**src/rtl/fetch_redirect_unit_if.sv**
```systemverilog
// Signal bundle between the fetch redirect unit and its neighbours: jump redirects from
// execute, the imem request/response channel and the two-slot packet channel to decode.
// Handshakes: a transfer happens on a cycle where valid and ready are both high; the
// sender holds valid and its payload stable until that cycle, and ready may depend on valid.
interface fetch_redirect_unit_if;
   logic        way0_jumpFlag_i;
   logic [31:0] way0_jumpAddr_i;
   logic        way1_jumpFlag_i;
   logic [31:0] way1_jumpAddr_i;
   logic        imem_req_valid_o;
   logic        imem_req_ready_i;
   logic [31:0] imem_req_addr_o;
   logic        imem_rsp_valid_i;
   logic [63:0] imem_rsp_data_i;
   logic        fetch_valid_o;
   logic        fetch_ready_i;
   logic        fetch_way0_valid_o;
   logic [31:0] fetch_way0_pc_o;
   logic [31:0] fetch_way0_inst_o;
   logic        fetch_way1_valid_o;
   logic [31:0] fetch_way1_pc_o;
   logic [31:0] fetch_way1_inst_o;
   logic        fetch_flush_o;

   modport slave (
      input  way0_jumpFlag_i, way0_jumpAddr_i, way1_jumpFlag_i, way1_jumpAddr_i,
      input  imem_req_ready_i, imem_rsp_valid_i, imem_rsp_data_i, fetch_ready_i,
      output imem_req_valid_o, imem_req_addr_o, fetch_valid_o,
      output fetch_way0_valid_o, fetch_way0_pc_o, fetch_way0_inst_o,
      output fetch_way1_valid_o, fetch_way1_pc_o, fetch_way1_inst_o, fetch_flush_o
   );

   modport master (
      output way0_jumpFlag_i, way0_jumpAddr_i, way1_jumpFlag_i, way1_jumpAddr_i,
      output imem_req_ready_i, imem_rsp_valid_i, imem_rsp_data_i, fetch_ready_i,
      input  imem_req_valid_o, imem_req_addr_o, fetch_valid_o,
      input  fetch_way0_valid_o, fetch_way0_pc_o, fetch_way0_inst_o,
      input  fetch_way1_valid_o, fetch_way1_pc_o, fetch_way1_inst_o, fetch_flush_o
   );
endinterface

```
**src/rtl/fetch_redirect_unit.sv**
```systemverilog
// Fetch redirect unit: owns the fetch PC, issues 8-byte imem requests, buffers packets for
// decode and restarts fetch on jump redirects. Optional perf counters: FETCH_PERF_CNT_EN.
module fetch_redirect_unit #(
   parameter logic [31:0] RESET_PC        = 32'h8000_0000,
   parameter int          MAX_OUTSTANDING = 2,
   parameter int          BUF_DEPTH       = 2
) (
   input  logic                 clk_i,
   input  logic                 rst_i,
   fetch_redirect_unit_if.slave bus
`ifdef FETCH_PERF_CNT_EN
   ,
   output logic [31:0]          perf_redirect_cnt_o,
   output logic [31:0]          perf_drop_cnt_o
`endif
);
   localparam int TAG_DEPTH = 4;
   localparam int BUF_AW    = (BUF_DEPTH > 1) ? $clog2(BUF_DEPTH) : 1;
   localparam int CNT_W     = BUF_AW + 1;
   localparam int SUM_W     = CNT_W + 3;

   logic [28:0]       pc_q;
   logic              skip0_q;
   logic [2:0]        out_q;
   logic [2:0]        drop_q;
   logic [29:0]       tag_mem_q [TAG_DEPTH];
   logic [1:0]        tag_wr_q;
   logic [1:0]        tag_rd_q;
   logic [28:0]       buf_pc_q   [BUF_DEPTH];
   logic              buf_skip_q [BUF_DEPTH];
   logic [63:0]       buf_data_q [BUF_DEPTH];
   logic [BUF_AW-1:0] buf_wr_q;
   logic [BUF_AW-1:0] buf_rd_q;
   logic [CNT_W-1:0]  buf_cnt_q;

   logic              redirect;
   logic [31:2]       target;
   logic              unused_addr_lsbs;
   logic [SUM_W-1:0]  inflight;
   logic              credit_ok;
   logic              req_valid;
   logic              req_fire;
   logic              rsp_fire;
   logic              rsp_keep;
   logic              rsp_discard;
   logic              fetch_valid;
   logic              pop;

   assign redirect         = bus.way0_jumpFlag_i | bus.way1_jumpFlag_i;
   assign target           = bus.way0_jumpFlag_i ? bus.way0_jumpAddr_i[31:2]
                                                 : bus.way1_jumpAddr_i[31:2];
   assign unused_addr_lsbs = ^{bus.way0_jumpAddr_i[1:0], bus.way1_jumpAddr_i[1:0]};

   // Credits cover every packet that may still land in the buffer, including stale
   // responses still in flight, so the buffer can never overflow.
   assign inflight  = SUM_W'(out_q) + SUM_W'(buf_cnt_q);
   assign credit_ok = inflight < SUM_W'(BUF_DEPTH);
   assign req_valid = !rst_i && !redirect && (out_q < 3'(MAX_OUTSTANDING)) && credit_ok;
   assign req_fire  = req_valid && bus.imem_req_ready_i;

   // A response with nothing outstanding (e.g. one requested before reset) is ignored.
   assign rsp_fire    = bus.imem_rsp_valid_i && (out_q != 3'd0);
   assign rsp_discard = rsp_fire && (redirect || (drop_q != 3'd0));
   assign rsp_keep    = rsp_fire && !redirect && (drop_q == 3'd0);

   assign fetch_valid = (buf_cnt_q != '0);
   assign pop         = fetch_valid && bus.fetch_ready_i;

   always_ff @(posedge clk_i or posedge rst_i) begin
      if (rst_i) begin
         pc_q      <= RESET_PC[31:3];
         skip0_q   <= 1'b0;
         out_q     <= 3'd0;
         drop_q    <= 3'd0;
         tag_wr_q  <= 2'd0;
         tag_rd_q  <= 2'd0;
         buf_wr_q  <= '0;
         buf_rd_q  <= '0;
         buf_cnt_q <= '0;
      end else begin
         if (req_fire && !rsp_fire) begin
            out_q <= out_q + 3'd1;
         end else if (!req_fire && rsp_fire) begin
            out_q <= out_q - 3'd1;
         end
         if (redirect) begin
            pc_q      <= target[31:3];
            skip0_q   <= target[2];
            // Everything still in flight after this edge belongs to the old path.
            drop_q    <= out_q - {2'b00, rsp_fire};
            tag_wr_q  <= 2'd0;
            tag_rd_q  <= 2'd0;
            buf_wr_q  <= '0;
            buf_rd_q  <= '0;
            buf_cnt_q <= '0;
         end else begin
            if (req_fire) begin
               pc_q     <= pc_q + 29'd1;
               skip0_q  <= 1'b0;
               tag_wr_q <= tag_wr_q + 2'd1;
            end
            if (rsp_discard) begin
               drop_q <= drop_q - 3'd1;
            end
            if (rsp_keep) begin
               tag_rd_q <= tag_rd_q + 2'd1;
               buf_wr_q <= buf_wr_q + BUF_AW'(1);
            end
            if (pop) begin
               buf_rd_q <= buf_rd_q + BUF_AW'(1);
            end
            buf_cnt_q <= buf_cnt_q + CNT_W'(rsp_keep) - CNT_W'(pop);
         end
      end
   end

   always_ff @(posedge clk_i) begin
      if (req_fire) begin
         tag_mem_q[tag_wr_q] <= {pc_q, skip0_q};
      end
      if (rsp_keep) begin
         buf_pc_q[buf_wr_q]   <= tag_mem_q[tag_rd_q][29:1];
         buf_skip_q[buf_wr_q] <= tag_mem_q[tag_rd_q][0];
         buf_data_q[buf_wr_q] <= bus.imem_rsp_data_i;
      end
   end

   assign bus.imem_req_valid_o   = req_valid;
   assign bus.imem_req_addr_o    = {pc_q, 3'b000};
   assign bus.fetch_flush_o      = redirect && !rst_i;
   assign bus.fetch_valid_o      = fetch_valid;
   // Slot data is zeroed while the buffer is empty so idle outputs never show stale entries.
   assign bus.fetch_way0_valid_o = fetch_valid && !buf_skip_q[buf_rd_q];
   assign bus.fetch_way1_valid_o = fetch_valid;
   assign bus.fetch_way0_pc_o    = fetch_valid ? {buf_pc_q[buf_rd_q], 3'b000} : 32'd0;
   assign bus.fetch_way1_pc_o    = fetch_valid ? {buf_pc_q[buf_rd_q], 3'b100} : 32'd0;
   assign bus.fetch_way0_inst_o  = fetch_valid ? buf_data_q[buf_rd_q][31:0] : 32'd0;
   assign bus.fetch_way1_inst_o  = fetch_valid ? buf_data_q[buf_rd_q][63:32] : 32'd0;

`ifdef FETCH_PERF_CNT_EN
   always_ff @(posedge clk_i or posedge rst_i) begin
      if (rst_i) begin
         perf_redirect_cnt_o <= 32'd0;
         perf_drop_cnt_o     <= 32'd0;
      end else begin
         if (redirect) begin
            perf_redirect_cnt_o <= perf_redirect_cnt_o + 32'd1;
         end
         if (rsp_discard) begin
            perf_drop_cnt_o <= perf_drop_cnt_o + 32'd1;
         end
      end
   end
`endif
endmodule

```
**src/flat_wrapper.sv**
```systemverilog
// flat-port wrapper written by rule: the top's interface ports become plain ports
module fetch_redirect_unit_flat 
#(
   parameter logic [31:0] RESET_PC        = 32'h8000_0000,
   parameter int          MAX_OUTSTANDING = 2,
   parameter int          BUF_DEPTH       = 2
)
  (clk_i, rst_i, bus_way0_jumpFlag_i, bus_way0_jumpAddr_i, bus_way1_jumpFlag_i, bus_way1_jumpAddr_i, bus_imem_req_ready_i, bus_imem_rsp_valid_i, bus_imem_rsp_data_i, bus_fetch_ready_i, bus_imem_req_valid_o, bus_imem_req_addr_o, bus_fetch_valid_o, bus_fetch_way0_valid_o, bus_fetch_way0_pc_o, bus_fetch_way0_inst_o, bus_fetch_way1_valid_o, bus_fetch_way1_pc_o, bus_fetch_way1_inst_o, bus_fetch_flush_o);
  fetch_redirect_unit_if bus_i ();
  input  logic clk_i;
  input  logic rst_i;
  input wire logic [$bits(bus_i.way0_jumpFlag_i)-1:0] bus_way0_jumpFlag_i;
  input wire logic [$bits(bus_i.way0_jumpAddr_i)-1:0] bus_way0_jumpAddr_i;
  input wire logic [$bits(bus_i.way1_jumpFlag_i)-1:0] bus_way1_jumpFlag_i;
  input wire logic [$bits(bus_i.way1_jumpAddr_i)-1:0] bus_way1_jumpAddr_i;
  input wire logic [$bits(bus_i.imem_req_ready_i)-1:0] bus_imem_req_ready_i;
  input wire logic [$bits(bus_i.imem_rsp_valid_i)-1:0] bus_imem_rsp_valid_i;
  input wire logic [$bits(bus_i.imem_rsp_data_i)-1:0] bus_imem_rsp_data_i;
  input wire logic [$bits(bus_i.fetch_ready_i)-1:0] bus_fetch_ready_i;
  output wire logic [$bits(bus_i.imem_req_valid_o)-1:0] bus_imem_req_valid_o;
  output wire logic [$bits(bus_i.imem_req_addr_o)-1:0] bus_imem_req_addr_o;
  output wire logic [$bits(bus_i.fetch_valid_o)-1:0] bus_fetch_valid_o;
  output wire logic [$bits(bus_i.fetch_way0_valid_o)-1:0] bus_fetch_way0_valid_o;
  output wire logic [$bits(bus_i.fetch_way0_pc_o)-1:0] bus_fetch_way0_pc_o;
  output wire logic [$bits(bus_i.fetch_way0_inst_o)-1:0] bus_fetch_way0_inst_o;
  output wire logic [$bits(bus_i.fetch_way1_valid_o)-1:0] bus_fetch_way1_valid_o;
  output wire logic [$bits(bus_i.fetch_way1_pc_o)-1:0] bus_fetch_way1_pc_o;
  output wire logic [$bits(bus_i.fetch_way1_inst_o)-1:0] bus_fetch_way1_inst_o;
  output wire logic [$bits(bus_i.fetch_flush_o)-1:0] bus_fetch_flush_o;
  assign bus_i.way0_jumpFlag_i = bus_way0_jumpFlag_i;
  assign bus_i.way0_jumpAddr_i = bus_way0_jumpAddr_i;
  assign bus_i.way1_jumpFlag_i = bus_way1_jumpFlag_i;
  assign bus_i.way1_jumpAddr_i = bus_way1_jumpAddr_i;
  assign bus_i.imem_req_ready_i = bus_imem_req_ready_i;
  assign bus_i.imem_rsp_valid_i = bus_imem_rsp_valid_i;
  assign bus_i.imem_rsp_data_i = bus_imem_rsp_data_i;
  assign bus_i.fetch_ready_i = bus_fetch_ready_i;
  assign bus_imem_req_valid_o = bus_i.imem_req_valid_o;
  assign bus_imem_req_addr_o = bus_i.imem_req_addr_o;
  assign bus_fetch_valid_o = bus_i.fetch_valid_o;
  assign bus_fetch_way0_valid_o = bus_i.fetch_way0_valid_o;
  assign bus_fetch_way0_pc_o = bus_i.fetch_way0_pc_o;
  assign bus_fetch_way0_inst_o = bus_i.fetch_way0_inst_o;
  assign bus_fetch_way1_valid_o = bus_i.fetch_way1_valid_o;
  assign bus_fetch_way1_pc_o = bus_i.fetch_way1_pc_o;
  assign bus_fetch_way1_inst_o = bus_i.fetch_way1_inst_o;
  assign bus_fetch_flush_o = bus_i.fetch_flush_o;
  fetch_redirect_unit #(.RESET_PC(RESET_PC), .MAX_OUTSTANDING(MAX_OUTSTANDING), .BUF_DEPTH(BUF_DEPTH)) u_core (.clk_i(clk_i), .rst_i(rst_i), .bus(bus_i));
endmodule
```
**config.mk**
```make
export PLATFORM = ihp-sg13g2
export DESIGN_NAME = fetch_redirect_unit_flat
export DESIGN_NICKNAME = d
export VERILOG_FILES = /design/src/rtl/fetch_redirect_unit_if.sv /design/src/rtl/fetch_redirect_unit.sv /design/src/flat_wrapper.sv
export SDC_FILE = /design/constraint.sdc
export NUM_CORES = 1
export LEC_CHECK = 0
export ABC_AREA = 1
export BUFFER_PORTS_ARGS = -buffer_cell sg13g2_buf_2
export CAP_MARGIN = 20
export CORE_MARGIN = 20
export CORE_UTILIZATION = 50
export DETAILED_ROUTE_END_ITERATION = 8
export PLACE_DENSITY_LB_ADDON = 0.05
export SYNTH_ARGS = -nofsm -noshare
export SYNTH_HDL_FRONTEND = slang
export SYNTH_SLANG_ARGS = --single-unit
```
**constraint.sdc**
```tcl
create_clock -name clk_i -period 2.3 [get_ports clk_i]
set_clock_uncertainty 0.05 [all_clocks]
set_input_delay 0.46 -clock clk_i [delete_from_list [all_inputs] [get_ports clk_i]]
set_output_delay 0.46 -clock clk_i [all_outputs]
set_load 0.1 [all_outputs]
```
## After elaboration in Yosys (flattened, before gate mapping)

Memory sizes are Yosys's and may differ from the RTL's.
Index checks and enable logic that the tools add are counted.
Widths: inputs -> output; s select.

- Register bits: 44
- Memory bits (writable): 308
- Bits of input ports: 135
- Output and inout bits: 165
- Word-level logic and storage cells: 82
- Memories kept: 4

Memories:

| name | words | bits a word | rd ports | clocked after Yosys merged registers in | write ports | line | RTL |
|---|---|---|---|---|---|---|---|
| u_core.buf_data_q | 2 | 64 | 1 | 0 | 1 | fetch_redirect_unit.sv:31 | `logic [63:0] buf_data_q [BUF_DEPTH];` |
| u_core.tag_mem_q | 4 | 30 | 1 | 0 | 1 | fetch_redirect_unit.sv:26 | `logic [29:0] tag_mem_q [TAG_DEPTH];` |
| u_core.buf_pc_q | 2 | 29 | 1 | 0 | 1 | fetch_redirect_unit.sv:29 | `logic [28:0] buf_pc_q [BUF_DEPTH];` |
| u_core.buf_skip_q | 2 | 1 | 1 | 0 | 1 | fetch_redirect_unit.sv:30 | `logic buf_skip_q [BUF_DEPTH];` |

- Add/sub/neg operators: 12
- Order comparisons: 2
- Multiplexer cells: 26
- Bitwise logic cells: 1
- Reduce and logical (&&, ||, !) cells: 28

Operators with widths:

| operator | number |
|---|---|
| $mux 32 | 4 |
| $mux 29 | 2 |
| $mux 30 | 1 |
| $add 29x1->29 const B | 1 |
| $logic_and 1x1->1 | 13 |
| $mux 3 | 4 |
| $reduce_bool 2->1 | 6 |
| $mux 1 | 10 |
| $mux 2 | 5 |
| $reduce_bool 3->1 | 2 |
| $sub 3x1->3 const B | 2 |
| $logic_not 1->1 | 5 |
| $lt 5x2->1 const B | 1 |
| $add 2x1->2 const B | 2 |
| $add 3x2->4 | 1 |
| $add 3x1->3 const B | 1 |
| $logic_not 3->1 | 1 |
| $lt 3x2->1 const B | 1 |
| $sub 3x1->3 | 1 |
| $add 1x1->1 const B | 2 |
| $add 2x1->2 | 1 |
| $sub 2x1->2 | 1 |
| $logic_or 1x1->1 | 1 |
| $or 1x1->1 | 1 |

## Logic depth before layout (Yosys ltp)

Gate-level depths: netlist of run 1.

- Depth after elaboration: 10
- Gate-level depth with buffers: 12
- Gate-level depth less buffers: 11

## Worst setup path after synthesis of run 1

Ideal clock, no wire load.

- Path kind: input port to flip-flop
- Start: input bus_way0_jumpFlag_i
- End: register u_core.pc_q[27]
- Setup time: 0.125 ns
- Arrival: 3.272 ns
- Data required time: 2.125 ns
- Path slack: -1.146 ns
- Stages on the path: 10
- Cells stage by stage: buf_1 -> nor2_1 -> inv_1 -> nor4_1 -> nand2_1 -> inv_1 -> nor2_1 -> buf_1 -> a221oi_1 -> a21oi_2

- Cells in the longest elaborated chain, start to end: 7

Ends and longest elaborated chain:

| item | line | RTL |
|---|---|---|
| start: declaration | flat_wrapper.sv:12 | `input wire logic [$bits(bus_i.way0_jumpFlag_i)-1:0] bus_way0_jumpFlag_i;` |
| $or 1x1->1 | fetch_redirect_unit.sv:49 | `assign redirect = bus.way0_jumpFlag_i \| bus.way1_jumpFlag_i;` |
| $logic_not 1->1 | fetch_redirect_unit.sv:58 | `assign req_valid = !rst_i && !redirect && (out_q < 3'(MAX_OUTSTANDING)) && credit_ok;` |
| $logic_and 1x1->1 (3 in series) | fetch_redirect_unit.sv:58 |  |
| named net bus_imem_req_valid_o | flat_wrapper.sv:20 | `output wire logic [$bits(bus_i.imem_req_valid_o)-1:0] bus_imem_req_valid_o;` |
| $logic_and 1x1->1 | fetch_redirect_unit.sv:59 | `assign req_fire = req_valid && bus.imem_req_ready_i;` |
| $reduce_bool 2->1 (no line) | - |  |
| end signal: assignment | fetch_redirect_unit.sv:71 | `pc_q <= RESET_PC[31:3];` |
| end signal: assignment | fetch_redirect_unit.sv:87 | `pc_q <= target[31:3];` |
| end signal: assignment | fetch_redirect_unit.sv:98 | `pc_q <= pc_q + 29'd1;` |
| end: declaration | fetch_redirect_unit.sv:22 | `logic [28:0] pc_q;` |

The timed path passes the listed nets, and every way through them passes these cells.
A chain may end at the register's enable or synchronous reset.

## Worst setup path after layout of run 1

- Start: register u_core.buf_cnt_q[1]
- End: output bus_fetch_way1_inst_o[26]

- Cells in the longest elaborated chain, start to end: 2

Ends and longest elaborated chain:

| item | line | RTL |
|---|---|---|
| start: declaration | fetch_redirect_unit.sv:34 | `logic [CNT_W-1:0] buf_cnt_q;` |
| start signal: assignment | fetch_redirect_unit.sv:112 | `buf_cnt_q <= buf_cnt_q + CNT_W'(rsp_keep) - CNT_W'(pop);` |
| $reduce_bool 2->1 | fetch_redirect_unit.sv:66 | `assign fetch_valid = (buf_cnt_q != '0);` |
| $mux 32 | fetch_redirect_unit.sv:138 | `assign bus.fetch_way1_inst_o = fetch_valid ? buf_data_q[buf_rd_q][63:32] : 32'd0;` |
| end: declaration | flat_wrapper.sv:28 | `output wire logic [$bits(bus_i.fetch_way1_inst_o)-1:0] bus_fetch_way1_inst_o;` |

Every way passes these cells.

==> summary.txt, run 1 <==
Status
  – Status: finished, final reports clean

Timing
  – Period utilisation layout: 0.9068
  – RSZ-0062 raised after global routing: false
  – # setup viols final: 0
  – Setup TNS: 0 ns
  – Max-fanout violation count: 0
  – Slew Limit Fails: 0
  – Fmax: 0.4795 GHz
  – Minimum clock period: ~2.1 ns
  – Worst slew pin tran: 0.3173 ns
  – Final Hold Fails: 0
  – Rel. slew slack: 0.8734

Yosys
  – Post-synthesis sequential area ratio: 0.5765
  – Mapped Area: ~0.03 mm²
  – Syn Area/Cell: between 15 and 20 µm²
  – #FFs+latches synth: approximately 350
  – Yosys Warn Count: 1
  – Syn Inst Count: 1813
  – Library cells used by synthesis: 31

Die
  – IO Pins: 300
  – Die height: approximately 280 µm
  – Tapcell Cnt: 0
  – Std-Cell Rows: 64
  – Die X: around 280 µm
  – Core area: between 0.05 and 0.06 mm²
  – Full die area: about 0.081 mm²
  – Initial Utilization: 0.5061

Global route
  – Largest net degree at the start of global routing: 9
  – Vias in the first global route: between 10k and 15k
  – First-pass GRT wire length: 95260 µm
  – GRT Total Usage: 0.09762
  – Initial antenna violation count: 0
  – Grt ovf: 0

Setup path
  – Worst reg2reg path depth: 11
  – Worst Setup SP: u_core.buf_cnt_q[1]
  – Crit path arrival time: 1.58 ns
  – WP data required: between 1.5 and 2 ns
  – Worst reg2reg startpoint: u_core.pc_q[1]
  – Crit path kind: register to output port
  – R2r endpoint: u_core.pc_q[28]
  – Worst Setup End Kind: output port
  – Worst setup SP type: register
  – CP endpoint: bus_fetch_way1_inst_o[26]
  – Largest fanout on the critical path: 8
  – Reg2reg setup slack: 0.28 ns

Final layout
  – Final core utilization: 0.6519
  – Nets: roughly 2.7k
  – # diodes: 0
  – Share of layout cells above drive strength 1: 0.1696
  – Syn-to-layout area delta: 28.79%
  – Final Instance Area: approximately 0.039 mm²

Placed design
  – HPWL Detailed: approximately 49000 µm
  – I/O Buffers: 287
  – GPL Wtd Cong: between 0.5 and 0.6
  – Dpl cell area: between 0.03 and 0.04 mm²

Clocking
  – Root Buffer: buf_8
  – TritonCTS clock tree: built
  – CTS Buffer Depth: 3
  – Clk sink count: between 300 and 400
  – CTS H-tree depth: 3
  – Cts bufs inserted: 53
  – Worst-Skew Late Latency: about 0.32 ns
  – Clk slew on worst S/H paths: 0.03 ns

Routing
  – DR DRC count: 0
  – Remaining antenna violation count after routing: 0
  – Router iterations before antenna repair: 4
  – DR vias: approximately 14k
  – Drt wl/cell: 23.99 µm
  – Routed WL: 60810 µm
  – 1st-iter DRT viols: ~560
  – Post-DR vias/cell: 5.399

Hold path
  – Hold WC Path Type: register to register
  – Worst hold path depth: 2

Power and ir drop
  – Leakage: around 1500 nW
  – Pwr Density: between 400 and 500 mW/mm²
  – VDD IR-drop max: between 0.01 and 0.015 V

Flow run
  – Max Cap Violations: 0
## cells in the mapped netlist (all sizes together)
cell type	count	share of area
dfrbpq	352	0.58
o21ai	326	0.099
nand2	325	0.079
a21oi	199	0.061
inv	179	0.033
buf	170	0.044
mux2	72	0.044
a22oi	62	0.022
nor2	48	0.012
a221oi	23	0.011
nand3	23	0.0070
nor3	9	0.0035
nand4	4	0.0015
nor2b	4	0.0012
nand2b	3	0.00091
a21o	2	0.00085
and2	2	0.00061
nand3b	2	0.00085
nor4	2	0.00073
xnor2	2	0.00097
dlygate4sd1	1	0.00049
tiehi	1	0.00024
tielo	1	0.00024
xor2	1	0.00049
## worst min path at each step
| stage | from | endpoint | slack (ns) |
|---|---|---|---|
| 5_1_grt | bus_imem_rsp_data_i[8] | u_core.buf_data_q[0][8] | 0.22 |
| 2_1_floorplan | u_core.skip0_q | u_core.skip0_q | 0.21 |
| 3_3_place_gp | u_core.tag_mem_q[2][7] | u_core.tag_mem_q[2][7] | 0.23 |
| 6_report | u_core.tag_mem_q[1][26] | u_core.tag_mem_q[1][26] | 0.24 |
| 3_5_place_dp | u_core.tag_mem_q[2][15] | u_core.tag_mem_q[2][15] | 0.23 |
| 4_1_cts | bus_imem_rsp_data_i[8] | u_core.buf_data_q[0][8] | 0.23 |
## power by group
part	total (mW)	internal (mW)	switching (mW)
sequential	10.4	10.0	0.436
clock	5.03	3.30	1.73
combinational	2.39	0.899	1.49
total	17.9	14.2	3.65
## kinds of logic after synthesis
group | Yosys count | synth area share
AND/OR/NAND/NOR | 422 | 0.1069
buffers and inverters | 350 | 0.07709
multiplexers | 72 | 0.04367
XOR/XNOR | 3 | 0.001456
flip-flops | 352 | 0.5765
other | 2 | 0.0004852
AO/OA/AOI/OAI | 612 | 0.1939
## registers in the layout (all words and copies together) (netlist names), 2 cells and up
name and cells:
u_core.out_q 3, u_core.pc_q 29, u_core.buf_skip_q 2, u_core.drop_q 3, u_core.tag_wr_q 2, u_core.buf_cnt_q 2
u_core.tag_mem_q 120, u_core.buf_pc_q 58, u_core.buf_data_q 128, u_core.tag_rd_q 2
## through the flow
| stage | power, mW | hold slack [ns] | setup WS, ns | std cells |
|---|---|---|---|---|
| floorplan | 12.15 | 0.2148 | -0.07719 | 2127 |
| global placement | 12.78 | 0.2273 | 0.07330 | 2476 |
| detailed placement | 12.91 | 0.2313 | 0.02810 | 2478 |
| CTS | 17.96 | 0.2291 | 0.05361 | 2535 |
| global route | 18.50 | 0.2217 | 0.03364 | 2535 |
| finish | 17.87 | 0.2363 | 0.2143 | 2535 |
## timing repair
| action | in CTS | in global routing |
|---|---|---|
| hold buffers | 0 | 0 |
| hold endpoints to repair | 0 | 0 |
| setup endpoints to repair | 28 | 30 |
| setup buffers | 0 | 0 |
| resized for setup | 1 | 4 |
## cells in the final DEF (no fill, tap or decap)
cell type / n
dfrbpq_1: 351
o21ai_1: 326
nand2_1: 320
tiehi: 308
buf_2: 285
buf_1: 199
inv_1: 171
a21oi_1: 170
mux2_1: 72
a22oi_1: 62
buf_16: 57
nor2_1: 45
buf_8: 32
a21oi_2: 29
nand3_1: 23
a221oi_1: 23
tielo: 8
inv_2: 6
nor3_1: 6
buf_4: 6
nand2_2: 5
nor2b_1: 4
nand4_1: 4
nor2_2: 3
nor3_2: 3
nand2b_1: 3
inv_4: 2
nand3b_1: 2
and2_1: 2
a21o_1: 2
xnor2_1: 2
nor4_2: 1
nor4_1: 1
xor2_1: 1
dfrbpq_2: 1
## routing by layer
metal,wire (µm),global-route usage,part of all wire,vias up
Metal5,0,0,0,-
Metal4,816,0.001070,0.013,0
Metal3,29140,0.1705,0.48,156
Metal2,30850,0.2241,0.51,6055
Metal1,-,-,-,7476
## final cells by class
type | count | area (µm²)
repair buffers | 522 | 5068
fillers | 2936 | 20580
clock buffers | 57 | 2390
multi-input cells | 1109 | 10540
tie cells | 316 | 2293
inverters | 179 | 996.1
flip-flops and latches | 352 | 17250
## critical path, cell delays in order, from the launching register on
cell and delay [ns]:
dfrbpq_1 0.23, nor2_1 0.13, inv_2 0.13, buf_4 0.15, buf_1 0.20, o21ai_1 0.09
a21oi_1 0.09, buf_2 0.24
Power figures use the tool's default switching activity.
==> run 2, diff against run 1 <==
ABC_AREA = not set   (was 1)
==> summary.txt, run 2 <==
Global route
  – Grt ovf: 0 (unchanged)
  – Largest net degree at the start of global routing: 9 (unchanged)
  – Initial antenna violation count: 0 (unchanged)
  – GRT Total Usage: 0.09065 (-0.006969)
  – Vias in the first global route: 12.52k (-15%)
  – First-pass GRT wire length: 88320 µm (-7.3%)

Setup path
  – Worst Setup End Kind: output port
  – Largest fanout on the critical path: 8 (unchanged)
  – Crit path top cell by count: buf_1
  – Worst setup SP type: register
  – Slowest-stage cell, CP: dfrbpq_1
  – Critical path's largest stage delay: 0.29 ns (+0.05 ns)
  – Crit path kind: register to output port
  – Ordered cell list for the critical path: buf_1 > buf_1 > buf_1 > nand2_1 > a21oi_1 > buf_2
  – Crit path arrival time: 1.57 ns (about the same)
  – Reg2reg setup slack: 0.53 ns (+0.25 ns)
  – WP data required: 1.79 ns (about the same)

Routing
  – Remaining antenna violation count after routing: 0 (unchanged)
  – Routed WL: 58600 µm (-3.6%)
  – Post-DR vias/cell: 5.488 (+1.6%)
  – 1st-iter DRT viols: 356 (-36%)
  – Metal3 wire len: 27980 µm (-4.0%)
  – Wl on Metal2: 30150 µm (-2.3%)
  – DR WL Metal4: 464 µm (-43%)
  – Drt wl/cell: 27.85 µm (+16%)
  – Router iterations before antenna repair: 4 (unchanged)
  – DR vias: 11.55k (-16%)
  – DR DRC count: 0 (unchanged)

Placed design
  – GPL Wtd Cong: 0.5705 (-0.83%)
  – DP Cell Count: 2047 (-17%)
  – I/O Buffers: 287 (unchanged)
  – Dpl cell area: 0.03619 mm² (+0.18%)
  – HPWL Detailed: 46350 µm (-5.4%)

Yosys
  – Post-synthesis sequential area ratio: 0.5624 (-0.01411)
  – Syn Area/Cell: 21.37 µm² (+30%)
  – Syn Inst Count: 1435 (-21%)
  – Library cells used by synthesis: 34 (+9.7%)
  – Yosys top cell by area: dfrbpq_1
  – #FFs+latches synth: 352 (unchanged)
  – Mapped Area: 0.03067 mm² (+2.5%)
  – Synth area leaders: dfrbpq_1, mux2_1, mux4_1
  – Count leader, synth: dfrbpq_1
  – Synth top cells by count: dfrbpq_1, mux2_1, nand2_1
  – Yosys Warn Count: 1 (unchanged)
  – Top FF cell, synth: dfrbpq_1
  – Top-area cell type share of the netlist area: 0.5624 (-0.01411)

Power and ir drop
  – Leakage: 1594 nW (+3.5%)
  – VDD IR-drop max: 0.01396 V (+12%)
  – Pwr Density: 419.9 mW/mm² (-9.5%)

Timing
  – # setup viols final: 0 (unchanged)
  – Rel. slew slack: 0.8178 (-0.05563)
  – RSZ-0062 raised after global routing: false
  – Hold WS: 0.2337 ns (-0.002612 ns)
  – Worst slew pin tran: 0.4568 ns (+0.1395 ns)
  – Setup TNS: 0 ns (unchanged)
  – Slew Limit Fails: 0 (unchanged)
  – Period utilisation layout: 0.9060 (about the same)
  – Final Hold Fails: 0 (unchanged)
  – Fmax: 0.4799 GHz (about the same)
  – Max-fanout violation count: 0 (unchanged)
  – Minimum clock period: 2.084 ns (-0.001848 ns)

Die
  – Tapcell Cnt: 0 (unchanged)
  – Core area: 0.05980 mm² (+1.2%)
  – Die X: 287.7 µm (+1.1%)
  – Std-Cell Rows: 64 (unchanged)
  – Initial Utilization: 0.5128 (+0.006634)
  – Full die area: 0.08274 mm² (+2.2%)
  – IO Pins: 300 (unchanged)
  – Die height: 287.7 µm (+1.1%)

Clocking
  – Clk slew on worst S/H paths: 0.03 ns (about the same)
  – Worst-Skew Late Latency: 0.32 ns (about the same)
  – Clk sink count: 352 (unchanged)
  – CTS Buffer Depth: 3 (unchanged)
  – Root Buffer: buf_8
  – CTS H-tree depth: 3 (unchanged)
  – Cts bufs inserted: 53 (unchanged)
  – Post-CTS setup buffers: 0 (unchanged)
  – TritonCTS clock tree: built

Final layout
  – Most frequent cells in the layout: dfrbpq_1, tiehi, mux2_1
  – Most common cell after layout, fill and taps aside: dfrbpq_1
  – Number of fill cells in the layout: 2864 (-2.5%)
  – Syn-to-layout area delta: 25.86%
  – Largest regs: u_core.buf_data_q (128), u_core.tag_mem_q (120), u_core.buf_pc_q (58)
  – Footprint of the multi-input gates: 0.01179 mm² (+12%)
  – Share of layout cells above drive strength 1: 0.1830 (+0.01336)
  – Max reg flops: 128 (unchanged)
  – Seq. cell area: 0.01724 mm² (about the same)
  – Register name with the most flops: u_core.buf_data_q
  – Nets: 2237 (-16%)
  – # diodes: 0 (unchanged)
  – Non-Filler Instances: 2104 (-17%)
  – Final Instance Area: 0.03859 mm² (+0.17%)

Hold path
  – Hold WC Path Type: register to register

Status
  – Status: finished, final reports clean

Flow run
  – Max Cap Violations: 0 (unchanged)
run 2: cell count changes after synthesis, moves of 30 or more:
| cell | before | now |
|---|---|---|
| o21ai_1 | 326 | 44 |
| mux2_1 | 72 | 307 |
| nand2_1 | 323 | 134 |
| inv_1 | 174 | 18 |
| nand2b_1 | 3 | 98 |
| a21oi_1 | 198 | 119 |
| buf_1 | 152 | 121 |
| mux4_1 | 0 | 30 |
run 2: stage by stage:
step	utilization	power, mW	worst slack [ns]
after detailed placement	0.6052	11.21	0.2111
final	0.6454	16.21	0.2162
after global placement	0.6052	11.16	0.2700
after floorplan	-	10.79	0.01716
after CTS	0.6451	16.28	0.1234
after global routing	0.6454	16.68	0.01289
run 2: cells by family (layout without fill, tap and decap cells):
group / count (synthesis) / in the layout / synth area share
AO/OA/AOI/OAI: 205 / 205 / 0.06363
XOR/XNOR: 11 / 11 / 0.005207
buffers and inverters: 188 / 543 / 0.05266
flip-flops: 352 / 352 / 0.5624
multiplexers: 337 / 337 / 0.2189
other: 2 / 316 / 0.0004734
AND/OR/NAND/NOR: 340 / 340 / 0.09674
run 2: worst max-delay path: cells and delay by family (launching register included):
| family | cells | cell delay [ns] |
|---|---|---|
| buf+inv | 4 | 0.81 |
| simple gates | 1 | 0.07 |
| compound gates | 1 | 0.08 |
| flops | 1 | 0.29 |
run 2: area by class of cell:
class / count / area share
flip-flops and latches: 352 / 0.4468
multi-input cells: 893 / 0.3055
repair buffers: 468 / 0.1238
clock buffers: 57 / 0.06192
tie cells: 316 / 0.05942
inverters: 18 / 0.002539
run 2: where the power goes:
group | total, mW | internal (mW) | switching [mW]
logic | 1.51 | 0.710 | 0.798
registers | 9.63 | 9.34 | 0.291
clock network | 5.07 | 3.30 | 1.76
total | 16.2 | 13.4 | 2.85
run 2: final timing paths:
path | end | cells past startpoint | start
max | bus_fetch_way0_inst_o[6] | 6 | u_core.buf_rd_q
min | u_core.tag_mem_q[3][8] | 2 | u_core.tag_mem_q[3][8]
max reg2reg | u_core.buf_data_q[0][29] | 7 | u_core.out_q[1]
min reg2reg | u_core.tag_mem_q[3][8] | 2 | u_core.tag_mem_q[3][8]
max in group asynchronous | u_core.pc_q[10] | 4 | rst_i
min in group asynchronous | u_core.pc_q[23] | 2 | rst_i
run 2: per-layer routing:
| layer | share of wire | track usage |
|---|---|---|
| Metal5 | 0 | 0 |
| Metal4 | 0.0079 | 0 |
| Metal2 | 0.51 | 0.2087 |
| Metal3 | 0.48 | 0.1584 |
run 2: timing repair:
action | 4_1_cts | 5_1_grt
hold buffers | 0 | 0
setup endpoints to repair | 0 | 4
resized for setup | 0 | 3
